--- config.mk ---
export PLATFORM = asap7
export DESIGN_NAME = mem_access_unit_flat
export DESIGN_NICKNAME = d
export VERILOG_FILES = /design/src/rtl/mem_pkg.sv /design/src/rtl/mem_access_unit_if.sv /design/src/rtl/mem_wb_reg.sv /design/src/rtl/mem_access_unit.sv /design/src/flat_wrapper.sv
export SDC_FILE = /design/constraint.sdc
export NUM_CORES = 1
export LEC_CHECK = 0
export ABC_AREA = 0
export BUFFER_PORTS_ARGS = -buffer_cell BUFx2_ASAP7_75t_R
export CORE_MARGIN = 1
export CORE_UTILIZATION = 35
export CORNER = TC
export CTS_CLUSTER_DIAMETER = 20
export DETAILED_ROUTE_END_ITERATION = 6
export SYNTH_ARGS = -nofsm -noshare
export SYNTH_HDL_FRONTEND = slang
export SYNTH_SLANG_ARGS = --single-unit
--- constraint.sdc ---
# times in ps, capacitances in fF
create_clock -name clk -period 520 [get_ports clk]
set_input_delay 26 -clock clk [delete_from_list [all_inputs] [get_ports clk]]
set_output_delay 26 -clock clk [all_outputs]
set_load 0.5 [all_outputs]
--- src/rtl/mem_pkg.sv ---
// mem_pkg: shared definitions for the MEM-stage access unit.
//   state_t             FSM encoding (IDLE=0, WAIT=1)
//   ALIGN_MASK          low address bits that must be zero for a word access
//   TIMEOUT_CYCLES_DEF  default WAIT budget when MEM_TIMEOUT_EN is defined
package mem_pkg;

   typedef enum logic {
      IDLE = 1'b0,
      WAIT = 1'b1
   } state_t;

   localparam logic [1:0] ALIGN_MASK         = 2'b11;
   localparam int         TIMEOUT_CYCLES_DEF = 255;

   function automatic logic is_aligned(input logic [31:0] addr);
      return (addr[1:0] & ALIGN_MASK) == 2'b00;
   endfunction

endpackage

--- src/rtl/mem_access_unit_if.sv ---
// mem_access_unit_if: data-memory request/response bundle.
//   dm_req, dm_we, dm_addr, dm_wdata  unit -> memory
//   dm_ack, dm_rdata                  memory -> unit
//   modport master: the access unit; modport slave: the memory.
interface mem_access_unit_if;

   logic        dm_req;
   logic        dm_we;
   logic [31:0] dm_addr;
   logic [31:0] dm_wdata;
   logic        dm_ack;
   logic [31:0] dm_rdata;

   modport master (
      output dm_req, dm_we, dm_addr, dm_wdata,
      input  dm_ack, dm_rdata
   );

   modport slave (
      input  dm_req, dm_we, dm_addr, dm_wdata,
      output dm_ack, dm_rdata
   );

endinterface

--- src/rtl/mem_wb_reg.sv ---
// mem_wb_reg: MEM/WB pipeline register.
//   clk, rst      clock, async active-low reset (all outputs clear)
//   stall_i       1: insert bubble (regwrite cleared, other fields hold)
//   rdata_ld_i    1: capture rdata_i (completion of a memory access)
//   *_i / *_o     MEM/WB fields in / out
module mem_wb_reg (
   input  logic        clk,
   input  logic        rst,
   input  logic        stall_i,
   input  logic        rdata_ld_i,
   input  logic        regwrite_i,
   input  logic        memtoreg_i,
   input  logic [31:0] alu_out_i,
   input  logic [4:0]  mux_i,
   input  logic [31:0] rdata_i,
   output logic        regwrite_o,
   output logic        memtoreg_o,
   output logic [31:0] alu_out_o,
   output logic [4:0]  mux_o,
   output logic [31:0] rdata_o
);

   logic        regwrite_q;
   logic        memtoreg_q;
   logic [31:0] alu_out_q;
   logic [4:0]  mux_q;
   logic [31:0] rdata_q;

   always_ff @(posedge clk or negedge rst) begin
      if (!rst) begin
         regwrite_q <= 1'b0;
         memtoreg_q <= 1'b0;
         alu_out_q  <= '0;
         mux_q      <= '0;
         rdata_q    <= '0;
      end else if (stall_i) begin
         regwrite_q <= 1'b0;
      end else begin
         regwrite_q <= regwrite_i;
         memtoreg_q <= memtoreg_i;
         alu_out_q  <= alu_out_i;
         mux_q      <= mux_i;
         if (rdata_ld_i) rdata_q <= rdata_i;
      end
   end

   assign regwrite_o = regwrite_q;
   assign memtoreg_o = memtoreg_q;
   assign alu_out_o  = alu_out_q;
   assign mux_o      = mux_q;
   assign rdata_o    = rdata_q;

endmodule

--- src/rtl/mem_access_unit.sv ---
// mem_access_unit: MEM-stage controller. Issues one data-memory access per
// aligned load/store, stalls the front of the pipeline until dm_ack, and
// produces the branch/jump redirect.
//   clk, rst                    clock, async active-low reset
//   in_*                        EX/MEM control, flags, address/data, targets
//   dm                          data-memory bundle (master side)
//   stall                       hold PC, IF/ID, ID/EX, EX/MEM
//   pc_src, pc_target           redirect request and target
//   out_*                       MEM/WB fields
//   misalign_err, timeout_err   sticky error flags
// Build option: MEM_TIMEOUT_EN adds a WAIT watchdog of TIMEOUT_CYCLES cycles.
//
// state | meaning
// IDLE  | no access outstanding; aligned mem op launches a request
// WAIT  | dm_req high, waiting for dm_ack (or watchdog expiry)
module mem_access_unit
   import mem_pkg::*;
#(
   parameter int TIMEOUT_CYCLES = TIMEOUT_CYCLES_DEF
) (
   input  logic              clk,
   input  logic              rst,
   input  logic              in_RegWrite,
   input  logic              in_memoryToreg,
   input  logic              in_memoryRead,
   input  logic              in_memoryWrite,
   input  logic              in_Branch,
   input  logic              in_Jump,
   input  logic              in_zero,
   input  logic [31:0]       in_alu_out,
   input  logic [31:0]       in_rd2,
   input  logic [31:0]       in_pc_bgt,
   input  logic [31:0]       in_jump_addr,
   input  logic [4:0]        in_mux,
   mem_access_unit_if.master dm,
   output logic              stall,
   output logic              pc_src,
   output logic [31:0]       pc_target,
   output logic              out_RegWrite,
   output logic              out_memoryToreg,
   output logic [31:0]       out_rdata,
   output logic [31:0]       out_alu_out,
   output logic [4:0]        out_mux,
   output logic              misalign_err,
   output logic              timeout_err
);

   if (TIMEOUT_CYCLES < 1) begin : g_bad_timeout
      $error("TIMEOUT_CYCLES must be at least 1");
   end

   state_t      state_q;
   logic        dm_req_q;
   logic        dm_we_q;
   logic [31:0] dm_addr_q;
   logic [31:0] dm_wdata_q;
   logic        misalign_q;

   logic mem_op, aligned, in_wait, go, ack_hit, tmo_hit, mis_hit, regwrite_mw;

   assign mem_op  = in_memoryRead | in_memoryWrite;
   assign aligned = is_aligned(in_alu_out);
   assign in_wait = (state_q == WAIT);
   assign go      = ~in_wait & mem_op & aligned;
   assign mis_hit = ~in_wait & mem_op & ~aligned;
   assign ack_hit = in_wait & dm.dm_ack;

`ifdef MEM_TIMEOUT_EN
   localparam int CNT_W = ($clog2(TIMEOUT_CYCLES + 1) > 8) ? $clog2(TIMEOUT_CYCLES + 1) : 8;
   logic [CNT_W-1:0] cnt_q;
   logic             timeout_q;
   // Down-counter loaded on entry to WAIT; terminal count is the last WAIT cycle.
   assign tmo_hit     = in_wait & ~dm.dm_ack & (cnt_q == '0);
   assign timeout_err = timeout_q;
`else
   assign tmo_hit     = 1'b0;
   assign timeout_err = 1'b0;
`endif

   // A watchdog expiry releases the stall in the same cycle so the held
   // instruction retires (as a bubble) on the following edge.
   assign stall  = go | (in_wait & ~dm.dm_ack & ~tmo_hit);
   assign pc_src = ~stall & (in_Jump | (in_Branch & in_zero));
   assign pc_target = in_Jump ? in_jump_addr : in_pc_bgt;

   // No register write for read+write combos, misaligned ops or aborted accesses.
   assign regwrite_mw = in_RegWrite & ~(in_memoryRead & in_memoryWrite)
                      & ~(mem_op & ~aligned) & ~tmo_hit;

   always_ff @(posedge clk or negedge rst) begin
      if (!rst) begin
         state_q    <= IDLE;
         dm_req_q   <= 1'b0;
         dm_we_q    <= 1'b0;
         dm_addr_q  <= '0;
         dm_wdata_q <= '0;
         misalign_q <= 1'b0;
`ifdef MEM_TIMEOUT_EN
         cnt_q      <= '0;
         timeout_q  <= 1'b0;
`endif
      end else if (state_q == IDLE) begin
         if (go) begin
            state_q    <= WAIT;
            dm_req_q   <= 1'b1;
            dm_we_q    <= in_memoryWrite;
            dm_addr_q  <= in_alu_out;
            dm_wdata_q <= in_rd2;
`ifdef MEM_TIMEOUT_EN
            cnt_q      <= CNT_W'(TIMEOUT_CYCLES - 1);
`endif
         end
         if (mis_hit) misalign_q <= 1'b1;
      end else begin
         if (ack_hit || tmo_hit) begin
            state_q  <= IDLE;
            dm_req_q <= 1'b0;
            dm_we_q  <= 1'b0;
         end
`ifdef MEM_TIMEOUT_EN
         if (tmo_hit) timeout_q <= 1'b1;
         else         cnt_q     <= cnt_q - 1'b1;
`endif
      end
   end

   assign dm.dm_req     = dm_req_q;
   assign dm.dm_we      = dm_we_q;
   assign dm.dm_addr    = dm_addr_q;
   assign dm.dm_wdata   = dm_wdata_q;
   assign misalign_err  = misalign_q;

   mem_wb_reg u_mem_wb (
      .clk        (clk),
      .rst        (rst),
      .stall_i    (stall),
      .rdata_ld_i (ack_hit),
      .regwrite_i (regwrite_mw),
      .memtoreg_i (in_memoryToreg),
      .alu_out_i  (in_alu_out),
      .mux_i      (in_mux),
      .rdata_i    (dm.dm_rdata),
      .regwrite_o (out_RegWrite),
      .memtoreg_o (out_memoryToreg),
      .alu_out_o  (out_alu_out),
      .mux_o      (out_mux),
      .rdata_o    (out_rdata)
   );

endmodule

--- src/flat_wrapper.sv ---
// flat-port wrapper written by rule: the top's interface ports become plain ports
module mem_access_unit_flat import mem_pkg::*;
#(
   parameter int TIMEOUT_CYCLES = TIMEOUT_CYCLES_DEF
)
  (clk, rst, in_RegWrite, in_memoryToreg, in_memoryRead, in_memoryWrite, in_Branch, in_Jump, in_zero, in_alu_out, in_rd2, in_pc_bgt, in_jump_addr, in_mux, stall, pc_src, pc_target, out_RegWrite, out_memoryToreg, out_rdata, out_alu_out, out_mux, misalign_err, timeout_err, dm_dm_req, dm_dm_we, dm_dm_addr, dm_dm_wdata, dm_dm_ack, dm_dm_rdata);
  mem_access_unit_if dm_i ();
  input  logic clk;
  input  logic rst;
  input  logic in_RegWrite;
  input  logic in_memoryToreg;
  input  logic in_memoryRead;
  input  logic in_memoryWrite;
  input  logic in_Branch;
  input  logic in_Jump;
  input  logic in_zero;
  input  logic [31:0] in_alu_out;
  input  logic [31:0] in_rd2;
  input  logic [31:0] in_pc_bgt;
  input  logic [31:0] in_jump_addr;
  input  logic [4:0] in_mux;
  output logic stall;
  output logic pc_src;
  output logic [31:0] pc_target;
  output logic out_RegWrite;
  output logic out_memoryToreg;
  output logic [31:0] out_rdata;
  output logic [31:0] out_alu_out;
  output logic [4:0] out_mux;
  output logic misalign_err;
  output logic timeout_err;
  output wire logic [$bits(dm_i.dm_req)-1:0] dm_dm_req;
  output wire logic [$bits(dm_i.dm_we)-1:0] dm_dm_we;
  output wire logic [$bits(dm_i.dm_addr)-1:0] dm_dm_addr;
  output wire logic [$bits(dm_i.dm_wdata)-1:0] dm_dm_wdata;
  input wire logic [$bits(dm_i.dm_ack)-1:0] dm_dm_ack;
  input wire logic [$bits(dm_i.dm_rdata)-1:0] dm_dm_rdata;
  assign dm_dm_req = dm_i.dm_req;
  assign dm_dm_we = dm_i.dm_we;
  assign dm_dm_addr = dm_i.dm_addr;
  assign dm_dm_wdata = dm_i.dm_wdata;
  assign dm_i.dm_ack = dm_dm_ack;
  assign dm_i.dm_rdata = dm_dm_rdata;
  mem_access_unit #(.TIMEOUT_CYCLES(TIMEOUT_CYCLES)) u_core (.clk(clk), .rst(rst), .in_RegWrite(in_RegWrite), .in_memoryToreg(in_memoryToreg), .in_memoryRead(in_memoryRead), .in_memoryWrite(in_memoryWrite), .in_Branch(in_Branch), .in_Jump(in_Jump), .in_zero(in_zero), .in_alu_out(in_alu_out), .in_rd2(in_rd2), .in_pc_bgt(in_pc_bgt), .in_jump_addr(in_jump_addr), .in_mux(in_mux), .dm(dm_i), .stall(stall), .pc_src(pc_src), .pc_target(pc_target), .out_RegWrite(out_RegWrite), .out_memoryToreg(out_memoryToreg), .out_rdata(out_rdata), .out_alu_out(out_alu_out), .out_mux(out_mux), .misalign_err(misalign_err), .timeout_err(timeout_err));
endmodule
--- asap7_excerpts/config.mk ---
# From asap7/config.mk (excerpt)
# The design's config.mk overrides what is set with ?=.
export DONT_USE_CELLS          = *x1p*_ASAP7* *xp*_ASAP7*
export DONT_USE_CELLS          += SDF* ICG*
export IO_PLACER_H             ?= M4
export IO_PLACER_V             ?= M5
export PLACE_DENSITY ?= 0.60
export MIN_ROUTING_LAYER       ?= M2
export MIN_CLK_ROUTING_LAYER   ?= M4
export MAX_ROUTING_LAYER       ?= M7
--- asap7_excerpts/tech.lef ---
# From asap7/lef/asap7_tech_1x_201209.lef (excerpt)
LAYER M1
  TYPE ROUTING ;
  DIRECTION VERTICAL ;
  PITCH 0.036 ;
  WIDTH 0.018 ;
END M1
LAYER M2
  TYPE ROUTING ;
  DIRECTION HORIZONTAL ;
  WIDTH 0.018 ;
  PITCH 0.045 0.036 ;
END M2
LAYER M3
  TYPE ROUTING ;
  DIRECTION VERTICAL ;
  PITCH 0.036 ;
  WIDTH 0.018 ;
END M3
LAYER M4
  TYPE ROUTING ;
  DIRECTION HORIZONTAL ;
  PITCH 0.048 ;
  WIDTH 0.024 ;
END M4
LAYER M5
  TYPE ROUTING ;
  DIRECTION VERTICAL ;
  PITCH 0.048 ;
  WIDTH 0.024 ;
END M5
LAYER M6
  TYPE ROUTING ;
  DIRECTION HORIZONTAL ;
  PITCH 0.064 ;
  WIDTH 0.032 ;
END M6
LAYER M7
  TYPE ROUTING ;
  DIRECTION VERTICAL ;
  PITCH 0.064 ;
  WIDTH 0.032 ;
  TYPE ROUTING ;
  DIRECTION VERTICAL ;
END M7
# From asap7/lef/asap7sc7p5t_28_R_1x_220121a.lef (excerpt)
SITE asap7sc7p5t
  CLASS CORE ;
  SIZE 0.054 BY 0.270 ;
END asap7sc7p5t
--- asap7_excerpts/setRC.tcl ---
# From asap7/setRC.tcl (excerpt)
# kohm/um and fF/um, for estimates until the routed wires are extracted.
set_layer_rc -layer M2 -resistance 4.62311E-02 -capacitance 1.84542E-01
set_layer_rc -layer M3 -resistance 3.63251E-02 -capacitance 1.53955E-01
set_layer_rc -layer M4 -resistance 2.03083E-02 -capacitance 1.89434E-01
set_layer_rc -layer M5 -resistance 1.93005E-02 -capacitance 1.71593E-01
set_layer_rc -layer M6 -resistance 1.18619E-02 -capacitance 1.76146E-01
set_layer_rc -layer M7 -resistance 1.25311E-02 -capacitance 1.47030E-01
set_wire_rc -signal -resistance 3.23151E-02 -capacitance 1.73323E-01
set_wire_rc -clock -resistance 5.13971E-02 -capacitance 1.44549E-01
--- asap7_excerpts/cells.lib ---
/* Excerpt of the cell library that the flow read, with its values unchanged. It holds, for a
   selection of cell families, the type with the most instances after synthesis (run 1). It also
   covers part of the worst setup path after synthesis (run 1). Some of that path's arcs have their
   delay table, with only the index points near the path's slews and loads. Where several tables fit
   an arc's edges, the slowest sets its delay; tables that set no delay on this path are left out.
   The other tables are samples, cut to their first index points. Units and nominal conditions, the
   same in each file, are given once. Other cells, attributes and tables are omitted. */
/* asap7/lib/NLDM/asap7sc7p5t_AO_RVT_TT_nldm_211120.lib.gz */
library (asap7sc7p5t_AO_RVT_TT_nldm_211120) {
  delay_model : table_lookup;
  capacitive_load_unit (1,ff);
  leakage_power_unit : "1pW";
  time_unit : "1ps";
  voltage_unit : "1V";
  input_threshold_pct_fall : 50;
  input_threshold_pct_rise : 50;
  nom_temperature : 25;
  nom_voltage : 0.7;
  output_threshold_pct_fall : 50;
  output_threshold_pct_rise : 50;
  slew_lower_threshold_pct_fall : 10;
  slew_lower_threshold_pct_rise : 10;
  slew_upper_threshold_pct_fall : 90;
  slew_upper_threshold_pct_rise : 90;
  operating_conditions (PVT_0P7V_25C) {
    process : 1;
    temperature : 25;
    voltage : 0.7;
  }
  lu_table_template (delay_template_7x7_x1) {
    variable_1 : input_net_transition;
    variable_2 : total_output_net_capacitance;
  }
  power_lut_template (power_template_7x7_x1) {
    variable_1 : input_transition_time;
    variable_2 : total_output_net_capacitance;
  }
  cell (AO21x1_ASAP7_75t_R) {
    area : 0.08748;
    leakage_power () {
      value : 121.333;
    }
    pin (Y) {
      direction : output;
      function : "(A1 * A2) + (B)";
      max_capacitance : 46.08;
      internal_power () {
        related_pin : "B";
        when : "(!A1 * !A2)";
        rise_power (power_template_7x7_x1) {
          index_1 ("5, 10, 20");
          index_2 ("0.72, 1.44, 2.88");
          values ( \
            "0.101072, 0.105126, 0.108445", \
            "0.096912, 0.100737, 0.104178", \
            "0.092836, 0.0960597, 0.100402" \
          );
        }
      }
    }
    pin (A1) {
      direction : input;
      capacitance : 0.556025;
    }
    pin (A2) {
      direction : input;
      capacitance : 0.57002;
    }
    pin (B) {
      direction : input;
      capacitance : 0.570737;
    }
  }
  cell (AO21x2_ASAP7_75t_R) {
    area : 0.10206;
    pin (Y) {
      direction : output;
      function : "(A1 * A2) + (B)";
      max_capacitance : 92.16;
      timing () {
        related_pin : "A2";
        timing_sense : positive_unate;
        timing_type : combinational;
        cell_rise (delay_template_7x7_x1) {
          index_1 ("5, 10, 20");
          index_2 ("1.44, 2.88, 5.76");
          values ( \
            "20.2713, 23.9387, 30.2873", \
            "21.8529, 25.5125, 31.8689", \
            "24.8748, 28.5894, 34.9262" \
          );
        }
      }
    }
    pin (A1) {
      direction : input;
      capacitance : 0.556339;
    }
    pin (A2) {
      direction : input;
      capacitance : 0.5718;
    }
    pin (B) {
      direction : input;
      capacitance : 0.572446;
    }
  }
}
/* asap7/lib/NLDM/asap7sc7p5t_INVBUF_RVT_TT_nldm_220122.lib.gz */
library (asap7sc7p5t_INVBUF_RVT_TT_nldm_211120) {
  lu_table_template (delay_template_7x7_x1) {
    variable_1 : input_net_transition;
    variable_2 : total_output_net_capacitance;
  }
  cell (BUFx12f_ASAP7_75t_R) {
    area : 0.26244;
    pin (Y) {
      direction : output;
      function : "A";
      max_capacitance : 368.64;
      timing () {
        related_pin : "A";
        timing_sense : positive_unate;
        timing_type : combinational;
        cell_rise (delay_template_7x7_x1) {
          index_1 ("10, 20, 40");
          index_2 ("5.76, 11.52, 23.04");
          values ( \
            "16.961, 19.547, 24.0485", \
            "20.194, 22.7676, 27.2723", \
            "25.062, 27.7024, 32.2982" \
          );
        }
      }
    }
    pin (A) {
      direction : input;
      capacitance : 2.34288;
    }
  }
  cell (BUFx2_ASAP7_75t_R) {
    area : 0.0729;
    leakage_power () {
      value : 136.426;
    }
    pin (Y) {
      direction : output;
      function : "A";
      max_capacitance : 92.16;
    }
    pin (A) {
      direction : input;
      capacitance : 0.534279;
    }
  }
  cell (BUFx6f_ASAP7_75t_R) {
    area : 0.1458;
    pin (Y) {
      direction : output;
      function : "A";
      max_capacitance : 184.32;
      timing () {
        related_pin : "A";
        timing_sense : positive_unate;
        timing_type : combinational;
        cell_fall (delay_template_7x7_x1) {
          index_1 ("10, 20, 40");
          index_2 ("2.88, 5.76, 11.52");
          values ( \
            "17.6858, 19.9362, 23.7036", \
            "21.2604, 23.4789, 27.2467", \
            "27.2737, 29.6023, 33.501" \
          );
        }
      }
    }
    pin (A) {
      direction : input;
      capacitance : 1.20287;
    }
  }
  cell (INVx1_ASAP7_75t_R) {
    area : 0.04374;
    leakage_power () {
      value : 51.1588;
    }
    pin (Y) {
      direction : output;
      function : "!A";
      max_capacitance : 46.08;
    }
    pin (A) {
      direction : input;
      capacitance : 0.619928;
    }
  }
}
/* asap7/lib/NLDM/asap7sc7p5t_OA_RVT_TT_nldm_211120.lib.gz */
library (asap7sc7p5t_OA_RVT_TT_nldm_211120) {
  lu_table_template (delay_template_7x7_x1) {
    variable_1 : input_net_transition;
    variable_2 : total_output_net_capacitance;
  }
  cell (OA21x2_ASAP7_75t_R) {
    area : 0.10206;
    pin (Y) {
      direction : output;
      function : "(A1 * B) + (A2 * B)";
      max_capacitance : 92.16;
      timing () {
        related_pin : "B";
        timing_sense : positive_unate;
        timing_type : combinational;
        when : "(A1 * !A2)";
        cell_fall (delay_template_7x7_x1) {
          index_1 ("10, 20");
          index_2 ("1.44, 2.88");
          values ( \
            "18.7101, 21.695", \
            "22.3075, 25.2924" \
          );
        }
      }
    }
    pin (A1) {
      direction : input;
      capacitance : 0.554684;
    }
    pin (A2) {
      direction : input;
      capacitance : 0.584891;
    }
    pin (B) {
      direction : input;
      capacitance : 0.572654;
    }
  }
}
/* asap7/lib/NLDM/asap7sc7p5t_SEQ_RVT_TT_nldm_220123.lib */
library (asap7sc7p5t_SEQ_RVT_TT_nldm_220123) {
  lu_table_template (delay_template_7x7) {
    variable_1 : input_net_transition;
    variable_2 : total_output_net_capacitance;
  }
  power_lut_template (passive_power_template_7x1) {
    variable_1 : input_transition_time;
  }
  cell (DFFASRHQNx1_ASAP7_75t_R) {
    area : 0.37908;
    leakage_power () {
      value : 288.555;
    }
    pin (QN) {
      direction : output;
      function : "IQN";
      max_capacitance : 46.08;
      timing () {
        related_pin : "CLK";
        timing_sense : non_unate;
        timing_type : rising_edge;
        cell_fall (delay_template_7x7) {
          index_1 ("5, 10");
          index_2 ("0.72, 1.44");
          values ( \
            "52.3163, 58.133", \
            "54.0278, 59.8579" \
          );
        }
      }
    }
    pin (CLK) {
      direction : input;
      capacitance : 0.462899;
      internal_power () {
        when : "(!D * !RESETN * !SETN * !QN)";
        rise_power (passive_power_template_7x1) {
          index_1 ("5, 10");
          values ( \
            "0.267014, 0.264108" \
          );
        }
      }
    }
    pin (D) {
      direction : input;
      capacitance : 0.561679;
    }
    pin (RESETN) {
      direction : input;
      capacitance : 0.73979;
    }
    pin (SETN) {
      direction : input;
      capacitance : 1.07945;
    }
    ff (IQN,IQNN) {
      clear : "!SETN";
      clocked_on : "CLK";
      next_state : "!D";
      preset : "!RESETN";
    }
  }
}
/* asap7/lib/NLDM/asap7sc7p5t_SIMPLE_RVT_TT_nldm_211120.lib.gz */
library (asap7sc7p5t_SIMPLE_RVT_TT_nldm_211120) {
  lu_table_template (delay_template_7x7_x1) {
    variable_1 : input_net_transition;
    variable_2 : total_output_net_capacitance;
  }
  cell (AND3x1_ASAP7_75t_R) {
    area : 0.08748;
    leakage_power () {
      value : 100.76;
    }
    pin (Y) {
      direction : output;
      function : "(A * B * C)";
      max_capacitance : 46.08;
    }
    pin (A) {
      direction : input;
      capacitance : 0.589755;
    }
    pin (B) {
      direction : input;
      capacitance : 0.553015;
    }
    pin (C) {
      direction : input;
      capacitance : 0.55229;
    }
  }
  cell (NAND2x2_ASAP7_75t_R) {
    area : 0.1458;
    pin (Y) {
      direction : output;
      function : "(!A) + (!B)";
      max_capacitance : 92.16;
      timing () {
        related_pin : "B";
        timing_sense : negative_unate;
        timing_type : combinational;
        cell_rise (delay_template_7x7_x1) {
          index_1 ("10, 20");
          index_2 ("1.44, 2.88, 5.76");
          values ( \
            "10.295, 13.3457, 19.2224", \
            "13.4508, 16.9193, 22.8014" \
          );
        }
      }
    }
    pin (A) {
      direction : input;
      capacitance : 1.92205;
    }
    pin (B) {
      direction : input;
      capacitance : 2.03952;
    }
  }
}
# Yosys cells after proc, flatten, opt, wreduce, memory -nomap -nowiden
# Cells that the tools add are included.
[op_classes] n_eq_ne=1 n_mux=10 bitwise=20 reduce_logical=6
[op_table] operator="32-bit 2-to-1 mux" count=1
[op_table] operator="1-bit AND" count=11
[op_table] operator="1-bit 2-to-1 mux" count=9
[op_table] operator="2-bit AND reduction" count=4
[op_table] operator="1-bit inverter" count=6
[op_table] operator="1-bit bitwise OR" count=3
[op_table] operator="2-bit zero test" count=1
[op_table] operator="2-bit != test, second input constant" count=1
[op_table] operator="2-bit nonzero test" count=1
[totals] ff_bits=139 in_bits=175 word_cells=48

# Longest topological paths before layout
# Gate-level depths: netlist (run 1).
[logic_depth] word_depth=6 mapped_depth=7 ltp_nobuf=3

# By module
# Synthesis (run 1) repeated with hierarchy kept, for this count alone.
[unflattened] hier_cells=677 area_unflattened_um2=95.514
[modules_own_cells] module="mem_access_unit" instances=1 cells_per_inst=374 area_per_inst_um2=50.884 seq_area_each_um2=25.777
[modules_own_cells] module="mem_wb_reg" instances=1 cells_per_inst=303 area_per_inst_um2=44.629 seq_area_each_um2=26.915

# Least setup slack after synthesis (run 1)
# OpenSTA, ideal clock, no wires.
[synth_path] path_kind="register -> register" startpoint="register u_core.state_q (netlist: u_core.in_wait)" endpoint="register u_core.dm_addr_q[24] (netlist: u_core.dm.dm_addr[24])" arrival_time_ps=199.2 t_required_ps=501.3 path_slack_ps=302.1 stages_incl_launch_ff=8 path_cell_list="DFFASRHQNx1 -> BUFx6f -> OA21x2 -> BUFx6f -> NAND2x2 -> BUFx12f -> BUFx12f -> AO21x2"
[synth_between] elab_chain_cells=4
[synth_rtl] element="from (decl)" line="mem_access_unit.sv:52" source="state_t state_q;"
[synth_rtl] element="from (signal assigned)" line="mem_access_unit.sv:92" source="state_q <= IDLE;"
[synth_rtl] element="from (signal assigned)" line="mem_access_unit.sv:104" source="state_q <= WAIT;"
[synth_rtl] element="from (signal assigned)" line="mem_access_unit.sv:116" source="state_q <= IDLE;"
[synth_rtl] element="1-bit inverter *" line="mem_access_unit.sv:64" source="assign go = ~in_wait & mem_op & aligned;"
[synth_rtl] element="1-bit AND (2 in series)" line="mem_access_unit.sv:64"
[synth_rtl] element="2-bit AND reduction (no source line) *"
[synth_rtl] element="to (signal assigned)" line="mem_access_unit.sv:107" source="dm_addr_q <= in_alu_out;"
[synth_rtl] element="to (decl)" line="mem_access_unit.sv:55" source="logic [31:0] dm_addr_q;"
# Mark *: on every way between the ends. The rest lies on a longest branch, timed or not.
# A chain may end at the register's enable or synchronous reset.

# Final worst setup path (run 1)
[layout_path] startpoint="register u_core.state_q (netlist: u_core.in_wait)" endpoint="output pc_src"
[layout_between] elab_chain_cells=6
[layout_rtl] element="1-bit inverter" line="mem_access_unit.sv:64"
[layout_rtl] element="1-bit AND (2 in series)" line="mem_access_unit.sv:64"
[layout_rtl] element="1-bit bitwise OR *" line="mem_access_unit.sv:82" source="assign stall = go | (in_wait & ~dm.dm_ack & ~tmo_hit);"
[layout_rtl] element="1-bit inverter *" line="mem_access_unit.sv:83" source="assign pc_src = ~stall & (in_Jump | (in_Branch & in_zero));"
[layout_rtl] element="1-bit AND *" line="mem_access_unit.sv:83"
[layout_rtl] element="to (decl)" line="flat_wrapper.sv:23" source="output logic pc_src;"
# Marks and branches as above.

# The excerpt's cells in the synthesized netlist (run 1)
[synth_cell_usage] lib_cell="INVx1" count=143 area_um2=6.255
[synth_cell_usage] lib_cell="DFFASRHQNx1" count=139 area_um2=52.692
[synth_cell_usage] lib_cell="AO21x1" count=126 area_um2=11.022
[synth_cell_usage] lib_cell="AND3x1" count=95 area_um2=8.311
[synth_cell_usage] lib_cell="BUFx2" count=39 area_um2=2.843
[synth_cell_usage] lib_cell="AO21x2" count=38 area_um2=3.878
[synth_cell_usage] lib_cell="BUFx12f" count=5 area_um2=1.312
[synth_cell_usage] lib_cell="BUFx6f" count=4 area_um2=0.583
[synth_cell_usage] lib_cell="NAND2x2" count=1 area_um2=0.146
[synth_cell_usage] lib_cell="OA21x2" count=1 area_um2=0.102
[synth_cell_usage] lib_cell="other types (16)" count=98 area_um2=9.812
[synth_cell_usage] lib_cell="all cells" count=689 area_um2=96.957

# Cell delays on the worst setup path before layout (run 1)
# OpenSTA, ideal clock, no wires.
[synth_path_start] path_kind="register -> register" launch_clk_at_ps=0.0
[synth_arcs] lib_cell="DFFASRHQNx1" arc="CLK->QN" edge_in_out="rise->fall" in_slew_ps=0.0 fanout=1 load_cap_fF=1.20 arc_delay_ps=54.5
[synth_arcs] lib_cell="BUFx6f" arc="A->Y" edge_in_out="fall->fall" in_slew_ps=25.6 fanout=7 load_cap_fF=5.61 arc_delay_ps=25.1
[synth_arcs] lib_cell="OA21x2" arc="B->Y" edge_in_out="fall->fall" in_slew_ps=11.5 fanout=2 load_cap_fF=1.77 arc_delay_ps=19.9
[synth_arcs] lib_cell="BUFx6f" arc="A->Y" edge_in_out="fall->fall" in_slew_ps=12.5 fanout=10 load_cap_fF=6.96 arc_delay_ps=21.6
[synth_arcs] lib_cell="NAND2x2" arc="B->Y" edge_in_out="fall->rise" in_slew_ps=12.6 fanout=3 load_cap_fF=3.41 arc_delay_ps=15.4
[synth_arcs] lib_cell="BUFx12f" arc="A->Y" edge_in_out="rise->rise" in_slew_ps=25.8 fanout=10 load_cap_fF=12.64 arc_delay_ps=24.6
[synth_arcs] lib_cell="BUFx12f" arc="A->Y" edge_in_out="rise->rise" in_slew_ps=15.2 fanout=10 load_cap_fF=5.72 arc_delay_ps=18.6
[synth_arcs] lib_cell="AO21x2" arc="A2->Y" edge_in_out="rise->rise" in_slew_ps=9.4 fanout=1 load_cap_fF=0.56 arc_delay_ps=19.4
[synth_path_end] arrival_time_ps=199.2 t_required_ps=501.3 path_slack_ps=302.1

==> results.yml, run 1 <==
floorplan:
  die_h_um: 18.64
  fp.coreArea_um2: 273.0
  ios: 348
  dieArea_um2: 347.6
  die_w_um: 18.64
  initial_core_util: 0.3551
  row_count: 61
power_and_ir_drop:
  ir_worst_vdd_v: 0.003759
  pwr-share-clk: 0.310
  power_frac_seq: 0.373
  p_switching_mw: 0.2889
  pwr-share-comb: 0.317
  p_leak_nw: 103.4
  p_sw_frac: 0.2966
  p_int_mw: 0.6849
  power_density_nw_per_um2: 6607
worst_setup_path:
  cpLargestDelayFamily: "simple AND/OR/NAND/NOR gates"
  crit_path_max_incr_delay_ps: 86
  r2r_cells: 4
  worst_path_max_delay_cell: "DFFASRHQNx1"
  setup.worst_path.end: "pc_src"
  worst-path-buf-inv: 1
  r2r_end: "u_core.dm.dm_wdata[5]"
  worst-path-stages: 4
  r2r_slack_ps: 173
  critPathMaxFanout: 26
  startpoint: "u_core.in_wait"
  path_class: "flop to primary output"
  arrival_ps: 373
  cp-end-kind: "primary output"
  start_kind: "flop"
  cp.required_ps: 494
  timing.rr.start: "u_core.in_wait"
  path_cells: "OA21x2, NAND2x2, AND3x1, BUFx2"
clock_tree:
  cts-resized-gates: 0
  cts_buffer_depth: 2
  postCtsSetupBuffers: 0
  root_buffer: "BUFx4"
  clock-sinks: 139
  clock_latency_ps: 84
  cts_max_level: 4
  cts_tree: "done"
  path_clk_slew_ps: 17
  cts_made_buffers: 17
  ctsHoldBuffers: 209
placement:
  portBuffers: 346
  placedCellCount: 1247
  dp_slack_ps: 175.4
  place_congestion: 0.6067
  placed_cell_area_um2: 127.2
  dp_hpwl_mm: 2.010
synth:
  synth_most_common_cell: "INVx1"
  synth_cell_type_count: 26
  synthFlopType: "DFFASRHQNx1"
  synthTopCellsByArea: "DFFASRHQNx1 54%, AO21x1 11%, AND3x1 8.6%, INVx1 6.5%, OA211x2 4.3%"
  synth_common_cells: "143 x INVx1, 139 x DFFASRHQNx1, 126 x AO21x1, 95 x AND3x1, 39 x BUFx2"
  synth_area_um2: 96.96
  synth-seq-area-share: 0.5435
  yosysTopAreaCellShare: 0.5435
  synth_top_area_cell: "DFFASRHQNx1"
  avgSynthCellArea_um2: 0.1407
  ys_warn_count: 1
  async_flop_share: 1.000
  syn_inst: 689
  synth_seq_cells: 139
routing:
  ant_nets: 0
  drtPass1Iterations: 4
  wl_per_cell_um: 1.973
  vias_per_cell: 6.169
  wl_m3_mm: 1.357
  routed_wl_mm: 2.932
  drtIter0Drc: 258
  drc_errors: 0
  via_count: 9167
  m2_length_um: 999
  wl_m4_um: 445
timing:
  final_max_slew_viol_count: 0
  slew_headroom: 0.2241
  fmax_mhz: 2505
  fin_crit_ps: 399.2
  worst_slack_ps: 120.8
  fin_tns_setup_ps: 0
  fin_crit_sh: 0.7676
  whs_ps: 7.523
  setup_viol: 0
  hold_viol: 0
  finClkSkew_ps: 4.746
  rsz0062_at_grt: "no"
  worst_slew_pin_slew_ps: 248.3
finish:
  syn_to_final_growth_pct: 52.03
  design_area_um2: 147.4
  nets: 1528
  diodes: 0
  stdcell_count: 1486
  drive_gt1_frac: 0.5198
global_route:
  grt_pass1_wl_mm: 4.524
  gr-total-overflow: 0
  grt_max_degree: 67
  grt_use_total: 0.1023
  grt_pass1_vias: 8956
job:
  max_cap_violations: 0
worst_hold_path:
  hold_class: "input pin to flop"
run_status:
  status: "complete, no violations"
## worst reg2reg max path, stage delays in order (launching register included)
cell,delay (ps)
DFFASRHQNx1,86
OA21x2,62
NAND2x2,79
BUFx6f,60
AO21x2,41
## routing by layer
layer,global-route usage,vias up,share of wire
M1,-,3414,-
M2,0.2173,4865,0.34
M3,0.2011,731,0.46
M4,0.05516,157,0.15
M5,0.03182,0,0.044
M6,0,0,0
M7,0,-,0
## worst min path at each step
stage | startpoint | endpoint | slack, ps | depth (start not counted)
floorplan | rst | u_core.dm.dm_addr[0] | 5 | 0
global placement | in_RegWrite | u_core.u_mem_wb.regwrite_o | 46 | 2
detailed placement | in_RegWrite | u_core.u_mem_wb.regwrite_o | 46 | 2
CTS | in_rd2[31] | u_core.dm.dm_wdata[31] | 3 | 5
global route | in_mux[4] | u_core.u_mem_wb.mux_o[4] | 2 | 4
finish | in_mux[1] | u_core.u_mem_wb.mux_o[1] | 8 | 4
## power groups by stage
stage	Sequential [mW]	Clock, mW	Combinational [mW]
after floorplan	0.366	0	0.163
after global placement	0.368	0	0.281
after detailed placement	0.369	0	0.281
after CTS	0.364	0.306	0.309
after global routing	0.366	0.316	0.326
final	0.364	0.302	0.308
## sequential cells by signal (all words and copies together) (netlist names)
name and cells:
u_core.dm.dm_addr 32, u_core.dm.dm_req 1, u_core.dm.dm_wdata 32, u_core.dm.dm_we 1, u_core.in_wait 1, u_core.misalign_err 1, u_core.u_mem_wb.alu_out_o 32, u_core.u_mem_wb.memtoreg_o 1
u_core.u_mem_wb.mux_o 5, u_core.u_mem_wb.rdata_o 32, u_core.u_mem_wb.regwrite_o 1
## layout make-up
type / instances / area (um2)
flip-flops and latches: 139 / 52.69
clock inverters: 8 / 0.7290
multi-input cells: 350 / 32.60
tie cells: 140 / 6.124
inverters: 144 / 6.313
well taps: 122 / 3.558
clock buffers: 22 / 4.199
repair buffers: 561 / 41.19
fillers: 1500 / 125.6
## metrics by stage
step	util	total power, mW
after floorplan	-	0.5296
after global placement	0.4660	0.6494
after detailed placement	0.4660	0.6505
after CTS	0.5399	0.9793
after global routing	0.5399	1.008
final	0.5399	0.9738
## logic make-up (layout without fill, tap and decap cells)
logic type                 after synthesis  count (layout)  synth area share
AOI/OAI and AO/OA                      208             208            0.2068
and+or+nand+nor                        141             141            0.1281
other                                    2             140         0.0009023
DFF                                    139             139            0.5435
adders and majority gates                1               1          0.001353
buffers and inverters                  198             735            0.1194
## cell usage in the layout, fill, tap and decap left out
cell type,instances
BUFx2,555
INVx1,143
DFFASRHQNx1,139
TIEHIx1,139
AO21x1,126
AND3x1,95
AO21x2,38
AND2x2,36
OA211x2,36
BUFx10,19
INVx4,5
BUFx3,4
OR2x2,3
NOR2x1,2
OAI21x1,2
AND4x1,2
AOI21x1,2
AO32x1,2
BUFx4,2
BUFx8,2
OA21x2,1
NAND2x2,1
MAJx2,1
INVx2,1
NAND2x1,1
OR3x1,1
AO22x2,1
TIELOx1,1
INVx3,1
INVx6,1
INVx5,1
BUFx6f,1
(Power assumes the default switching activity.)
==> inputs of run 2 (changes only) <==
Clock period 520 ps to 410 ps, I/O delays scaled along.
==> results.yml, run 2 (same netlist as run 1, synthesis figures left out) <==
clock_tree:
  cts_made_buffers: 17
  postCtsSetupBuffers: 0
  root_buffer: "BUFx4"
  clock-sinks: 139
  clock_latency_ps: 83
  cts_max_level: 4
  cts_buffer_depth: 2
  path_clk_slew_ps: 16
  cts_tree: "done"
finish:
  fin_util: 0.5485
  design_area_um2: 149.8
  stdcell_count: 1515
  final_cell_mix: "577 x BUFx2, 143 x INVx1, 139 x DFFASRHQNx1, 139 x TIEHIx1, 126 x AO21x1"
  fill_cells: 1501
  drive_gt1_frac: 0.5298
  diodes: 0
  nets: 1556
  syn_to_final_growth_pct: 54.47
  final_common_cell: "BUFx2"
floorplan:
  die_w_um: 18.64
  initial_core_util: 0.3551
  ios: 348
  dieArea_um2: 347.6
  die_h_um: 18.64
  fp.coreArea_um2: 273.0
  row_count: 61
global_route:
  grt_pass1_wl_mm: 4.554
  grt_pass1_vias: 8961
  grt_use_total: 0.1030
  grt_max_degree: 66
  gr-total-overflow: 0
routing:
  drtPass1Iterations: 4
  drtIter0Drc: 199
  ant_nets: 0
  wl_m4_um: 431
  vias_per_cell: 6.133
  wl_per_cell_um: 1.963
  routed_wl_mm: 2.974
  drc_errors: 0
  wl_m3_mm: 1.392
  via_count: 9291
  m2_length_mm: 1.029
worst_setup_path:
  worst_path_max_delay_cell: "DFFASRHQNx1"
  crit_path_max_incr_delay_ps: 84
  cp-end-kind: "primary output"
  path_class: "flop to primary output"
  path_cells: "OA21x2, AO21x1, BUFx2"
  critPathMaxFanout: 18
  cp.required_ps: 390
  r2r_cells: 5
  arrival_ps: 323
  start_kind: "flop"
timing:
  fin_crit_ps: 343.8
  fin_crit_sh: 0.8385
  rsz0062_at_grt: "no"
  finClkSkew_ps: 4.991
  fin_tns_setup_ps: 0
  setup_viol: 0
  fmax_mhz: 2909
  hold_viol: 0
  final_max_slew_viol_count: 0
  slew_headroom: 0.2876
  worst_slew_pin_slew_ps: 228.0
placement:
  placedCellCount: 1253
  portBuffers: 346
  dp_hpwl_mm: 2.058
  place_congestion: 0.6166
  placed_cell_area_um2: 127.8
job:
  max_cap_violations: 0
run_status:
  status: "complete, no violations"
power_and_ir_drop:
  power_density_nw_per_um2: 8318
  p_leak_nw: 106.2
  ir_worst_vdd_v: 0.004135
worst_hold_path:
  hold_class: "input pin to flop"
  holdPathStages: 4
==> run 2: cell types whose count changed in the layout (fill, tap and decap cells not counted), sizes merged <==
cell,change
BUF,+29
==> run 2: per-layer routing <==
layer	GRT usage	part of all wire
M7	0	0
M6	0	0
M5	0.02981	0.040
M4	0.05289	0.14
M3	0.2053	0.47
M2	0.2200	0.35
==> run 2: where the power goes <==
part | total, mW | internal (mW) | switching [mW]
Sequential | 0.461 | 0.436 | 0.0242
Clock | 0.386 | 0.223 | 0.163
Combinational | 0.399 | 0.219 | 0.180
Total | 1.25 | 0.878 | 0.367
==> run 2: worst paths after layout <==
check | start | endpoint | slack, ps
setup / recovery | u_core.in_wait | stall | 66
hold / removal | in_alu_out[1] | u_core.u_mem_wb.alu_out_o[1] | 3
setup reg to reg | u_core.in_wait | u_core.dm.dm_wdata[17] | 96
hold reg to reg | u_core.u_mem_wb.mux_o[0] | u_core.u_mem_wb.mux_o[0] | 58
max in group asynchronous | rst | u_core.dm.dm_addr[6] | 342
min in group asynchronous | rst | u_core.u_mem_wb.alu_out_o[4] | 16
==> run 2: what timing repair did <==
| action | CTS | global route |
|---|---|---|
| endpoints found under the hold margin | 206 | 14 |
| hold buffers | 217 | 14 |
| setup endpoints to repair | 0 | 0 |
==> run 2: through the flow <==
step           hold WS, ps  total power [mW]  setup WS (ps)
3_3_place_gp         40.56            0.8258          125.8
4_1_cts           0.002109             1.251          62.97
3_5_place_dp         40.15            0.8275          119.3
6_report             3.306             1.246          66.20
5_1_grt           -0.01479             1.288          51.49
2_1_floorplan      -0.6627            0.6716          192.1
==> run 2: cell type report <==
class / count / area (um2) / share of cell area
clock buffer: 23 / 4.301 / 0.02872
clock inverter: 8 / 0.6998 / 0.004673
inverter: 144 / 6.313 / 0.04215
multi-input combinational: 350 / 32.60 / 0.2177
sequential: 139 / 52.69 / 0.3518
tap: 122 / 3.558 / 0.02375
tie: 140 / 6.124 / 0.04089
timing repair buffer: 589 / 43.48 / 0.2903
==> run 2: worst max-delay path: cells and delay by family, from the launching register on <==
kind,cells,cell delay (ps)
compound gates,2,113
flops,1,84
buf+inv,1,40
==> inputs of run 3 (changes only) <==
Settings changed: ABC_AREA 0 to 1.
Clock period 410 ps to 320 ps, I/O delays scaled along.
==> results.yml, run 3 <==
synth:
  synthFlopType: "DFFASRHQNx1"
  synth_top_area_cell: "DFFASRHQNx1"
  async_flop_share: 1.000
  synth_common_cells: "149 x NAND2x1, 143 x INVx1, 139 x DFFASRHQNx1, 67 x AO21x1, 65 x OAI21x1"
  yosysTopAreaCellShare: 0.5229
  synth_cell_type_count: 22
  synthTopCellsByArea: "DFFASRHQNx1 52%, NAND2x1 13%, OAI21x1 7.5%, INVx1 6.2%, AO21x1 5.8%"
  synth_most_common_cell: "NAND2x1"
  ys_warn_count: 1
  synth_seq_cells: 139
  synth_area_um2: 100.8
  synth-seq-area-share: 0.5229
  syn_inst: 710
  avgSynthCellArea_um2: 0.1419
power_and_ir_drop:
  p_int_mw: 1.161
  p_sw_frac: 0.3146
  ir_worst_vdd_v: 0.003737
  pwr-share-clk: 0.298
  pwr-share-comb: 0.334
  p_leak_nw: 126.1
  power_frac_seq: 0.368
  p_switching_mw: 0.5330
  power_density_nw_per_um2: 10020
worst_setup_path:
  timing.rr.start: "u_core.in_wait"
  r2r_cells: 8
  arrival_ps: 408
  path_cells: "BUFx3, NAND2x2, NOR2x1, BUFx24, NAND2x2, BUFx2, OAI21x1, BUFx2"
  critPathMaxFanout: 68
  cp.required_ps: 396
  path_class: "flop to flop"
  start_kind: "flop"
  crit_path_max_incr_delay_ps: 61
  cp-end-kind: "flop"
  startpoint: "u_core.in_wait"
  r2r_slack_ps: -12
  worst_path_max_delay_cell: "DFFASRHQNx1"
  r2r_end: "u_core.dm.dm_wdata[4]"
clock_tree:
  cts_tree: "done"
  cts_buffer_depth: 2
  path_clk_slew_ps: 16
  clock_latency_ps: 83
  clock-sinks: 139
  cts_made_buffers: 17
  root_buffer: "BUFx4"
  cts_max_level: 4
placement:
  placedCellCount: 1295
  dp_slack_ps: 56.14
  dp_hpwl_mm: 1.944
  place_congestion: 0.5478
  portBuffers: 346
routing:
  ant_nets: 0
  drc_errors: 0
  drtPass1Iterations: 3
  routed_wl_mm: 2.878
  vias_per_cell: 5.506
  drtIter0Drc: 224
  wl_per_cell_um: 1.662
  via_count: 9537
timing:
  fmax_mhz: 3012
  fin_crit_sh: 1.038
  worst_slack_ps: -12.00
  slew_headroom: 0.2866
  worst_slew_pin_slew_ps: 228.3
  fin_crit_ps: 332.0
  final_max_slew_viol_count: 0
  fin_tns_setup_ps: -18.71
  hold_viol: 0
  whs_ps: 4.047
  setup_viol: 2
  finClkSkew_ps: 4.629
worst_hold_path:
  hold-path-endpoint: "u_core.dm.dm_wdata[29]"
  hold_class: "input pin to flop"
  holdPathStages: 6
  min-delay-start: "in_rd2[29]"
finish:
  final_cell_mix: "744 x BUFx2, 144 x NAND2x1, 143 x INVx1"
  drive_gt1_frac: 0.5398
  fin_util: 0.5977
  syn_to_final_growth_pct: 67.80
  diodes: 0
  stdcell_count: 1732
  nets: 1770
  final_common_cell: "BUFx2"
global_route:
  gr-total-overflow: 0
  grt_use_total: 0.09304
  grt_pass1_wl_mm: 4.277
  grt_pass1_vias: 8676
  grt_max_degree: 69
run_status:
  violations: "negative setup slack"
  status: "finished with violations"
floorplan:
  die_w_um: 18.97
  ios: 348
  dieArea_um2: 359.8
  row_count: 62
  fp.coreArea_um2: 282.9
  initial_core_util: 0.3562
  die_h_um: 18.97
job:
  max_cap_violations: 0
run 3: changes by cell type after synthesis, moves of 4 or more:
cell     previous run  this run
AND3x1             95        32
OA211x2            36         0
OAI21x1             2        65
AO21x1            126        67
NOR2x1              2         6
BUFx6f              4         9
NAND2x1             1       149
NAND2x2             1        27
BUFx2              39        17
AO21x2             38         0
run 3: stage by stage:
stage | total power [mW] | instance area, um2
3_5_place_dp | 1.078 | 133.7
3_3_place_gp | 1.076 | 133.7
5_1_grt | 1.755 | 169.1
6_report | 1.694 | 169.1
2_1_floorplan | 0.8697 | 106.8
4_1_cts | 1.665 | 158.8
run 3: how the worst max path moves through the flow:
stage                                    end  cells after the start
6_report               u_core.dm.dm_wdata[4]                      8
5_1_grt                u_core.dm.dm_wdata[4]                      8
4_1_cts                               pc_src                      6
3_5_place_dp   u_core.u_mem_wb.alu_out_o[13]                      6
3_3_place_gp   u_core.u_mem_wb.alu_out_o[13]                      6
2_1_floorplan  u_core.u_mem_wb.alu_out_o[24]                      8
run 3: cell type report:
type                    count  area, um2
fillers                  1477      113.8
repair buffers            768      57.24
flip-flops and latches    139      52.69
multi-input cells         385      37.75
inverters                 144      6.328
tie cells                 140      6.124
clock buffers              21      4.155
well taps                 124      3.616
clock inverters            11      1.196
run 3: critical path: cells and delay by family (launching register included):
family	cells	cell delay [ps]
buf+inv	4	116
simple gates	3	78
flops	1	61
compound gates	1	10
run 3: cells by family after synthesis:
| logic type | after synthesis | share of synthesized area |
|---|---|---|
| simple gates | 250 | 0.2347 |
| buf+inv | 184 | 0.1046 |
| flops | 139 | 0.5229 |
| compound gates | 135 | 0.1370 |
| other cells | 2 | 0.0008681 |
run 3: power by group through the flow:
stage          clock (mW)  combinational [mW]  sequential, mW
2_1_floorplan           0               0.244           0.625
3_3_place_gp            0               0.445           0.631
3_5_place_dp            0               0.446           0.633
4_1_cts             0.513               0.529           0.623
5_1_grt             0.528               0.598           0.629
6_report            0.505               0.566           0.623
run 3: timing repair:
action / CTS / global route
pin swaps: 0 / 2
hold buffers: 267 / 132
setup buffers: 3 / 2
gates resized for setup: 4 / 6
endpoints found under the hold margin: 179 / 50
gates cloned: 0 / 1
setup endpoints to repair: 2 / 12
run 3: routing by layer:
layer / global-route usage / wire length (um) / vias to the layer above
M5: 0.05160 / 213 / 0
M4: 0.03961 / 294 / 216
M6: 0 / 0 / 0
M2: 0.1858 / 957 / 4941
M7: 0 / 0 / -
M1: - / - / 3755
M3: 0.1827 / 1413 / 625
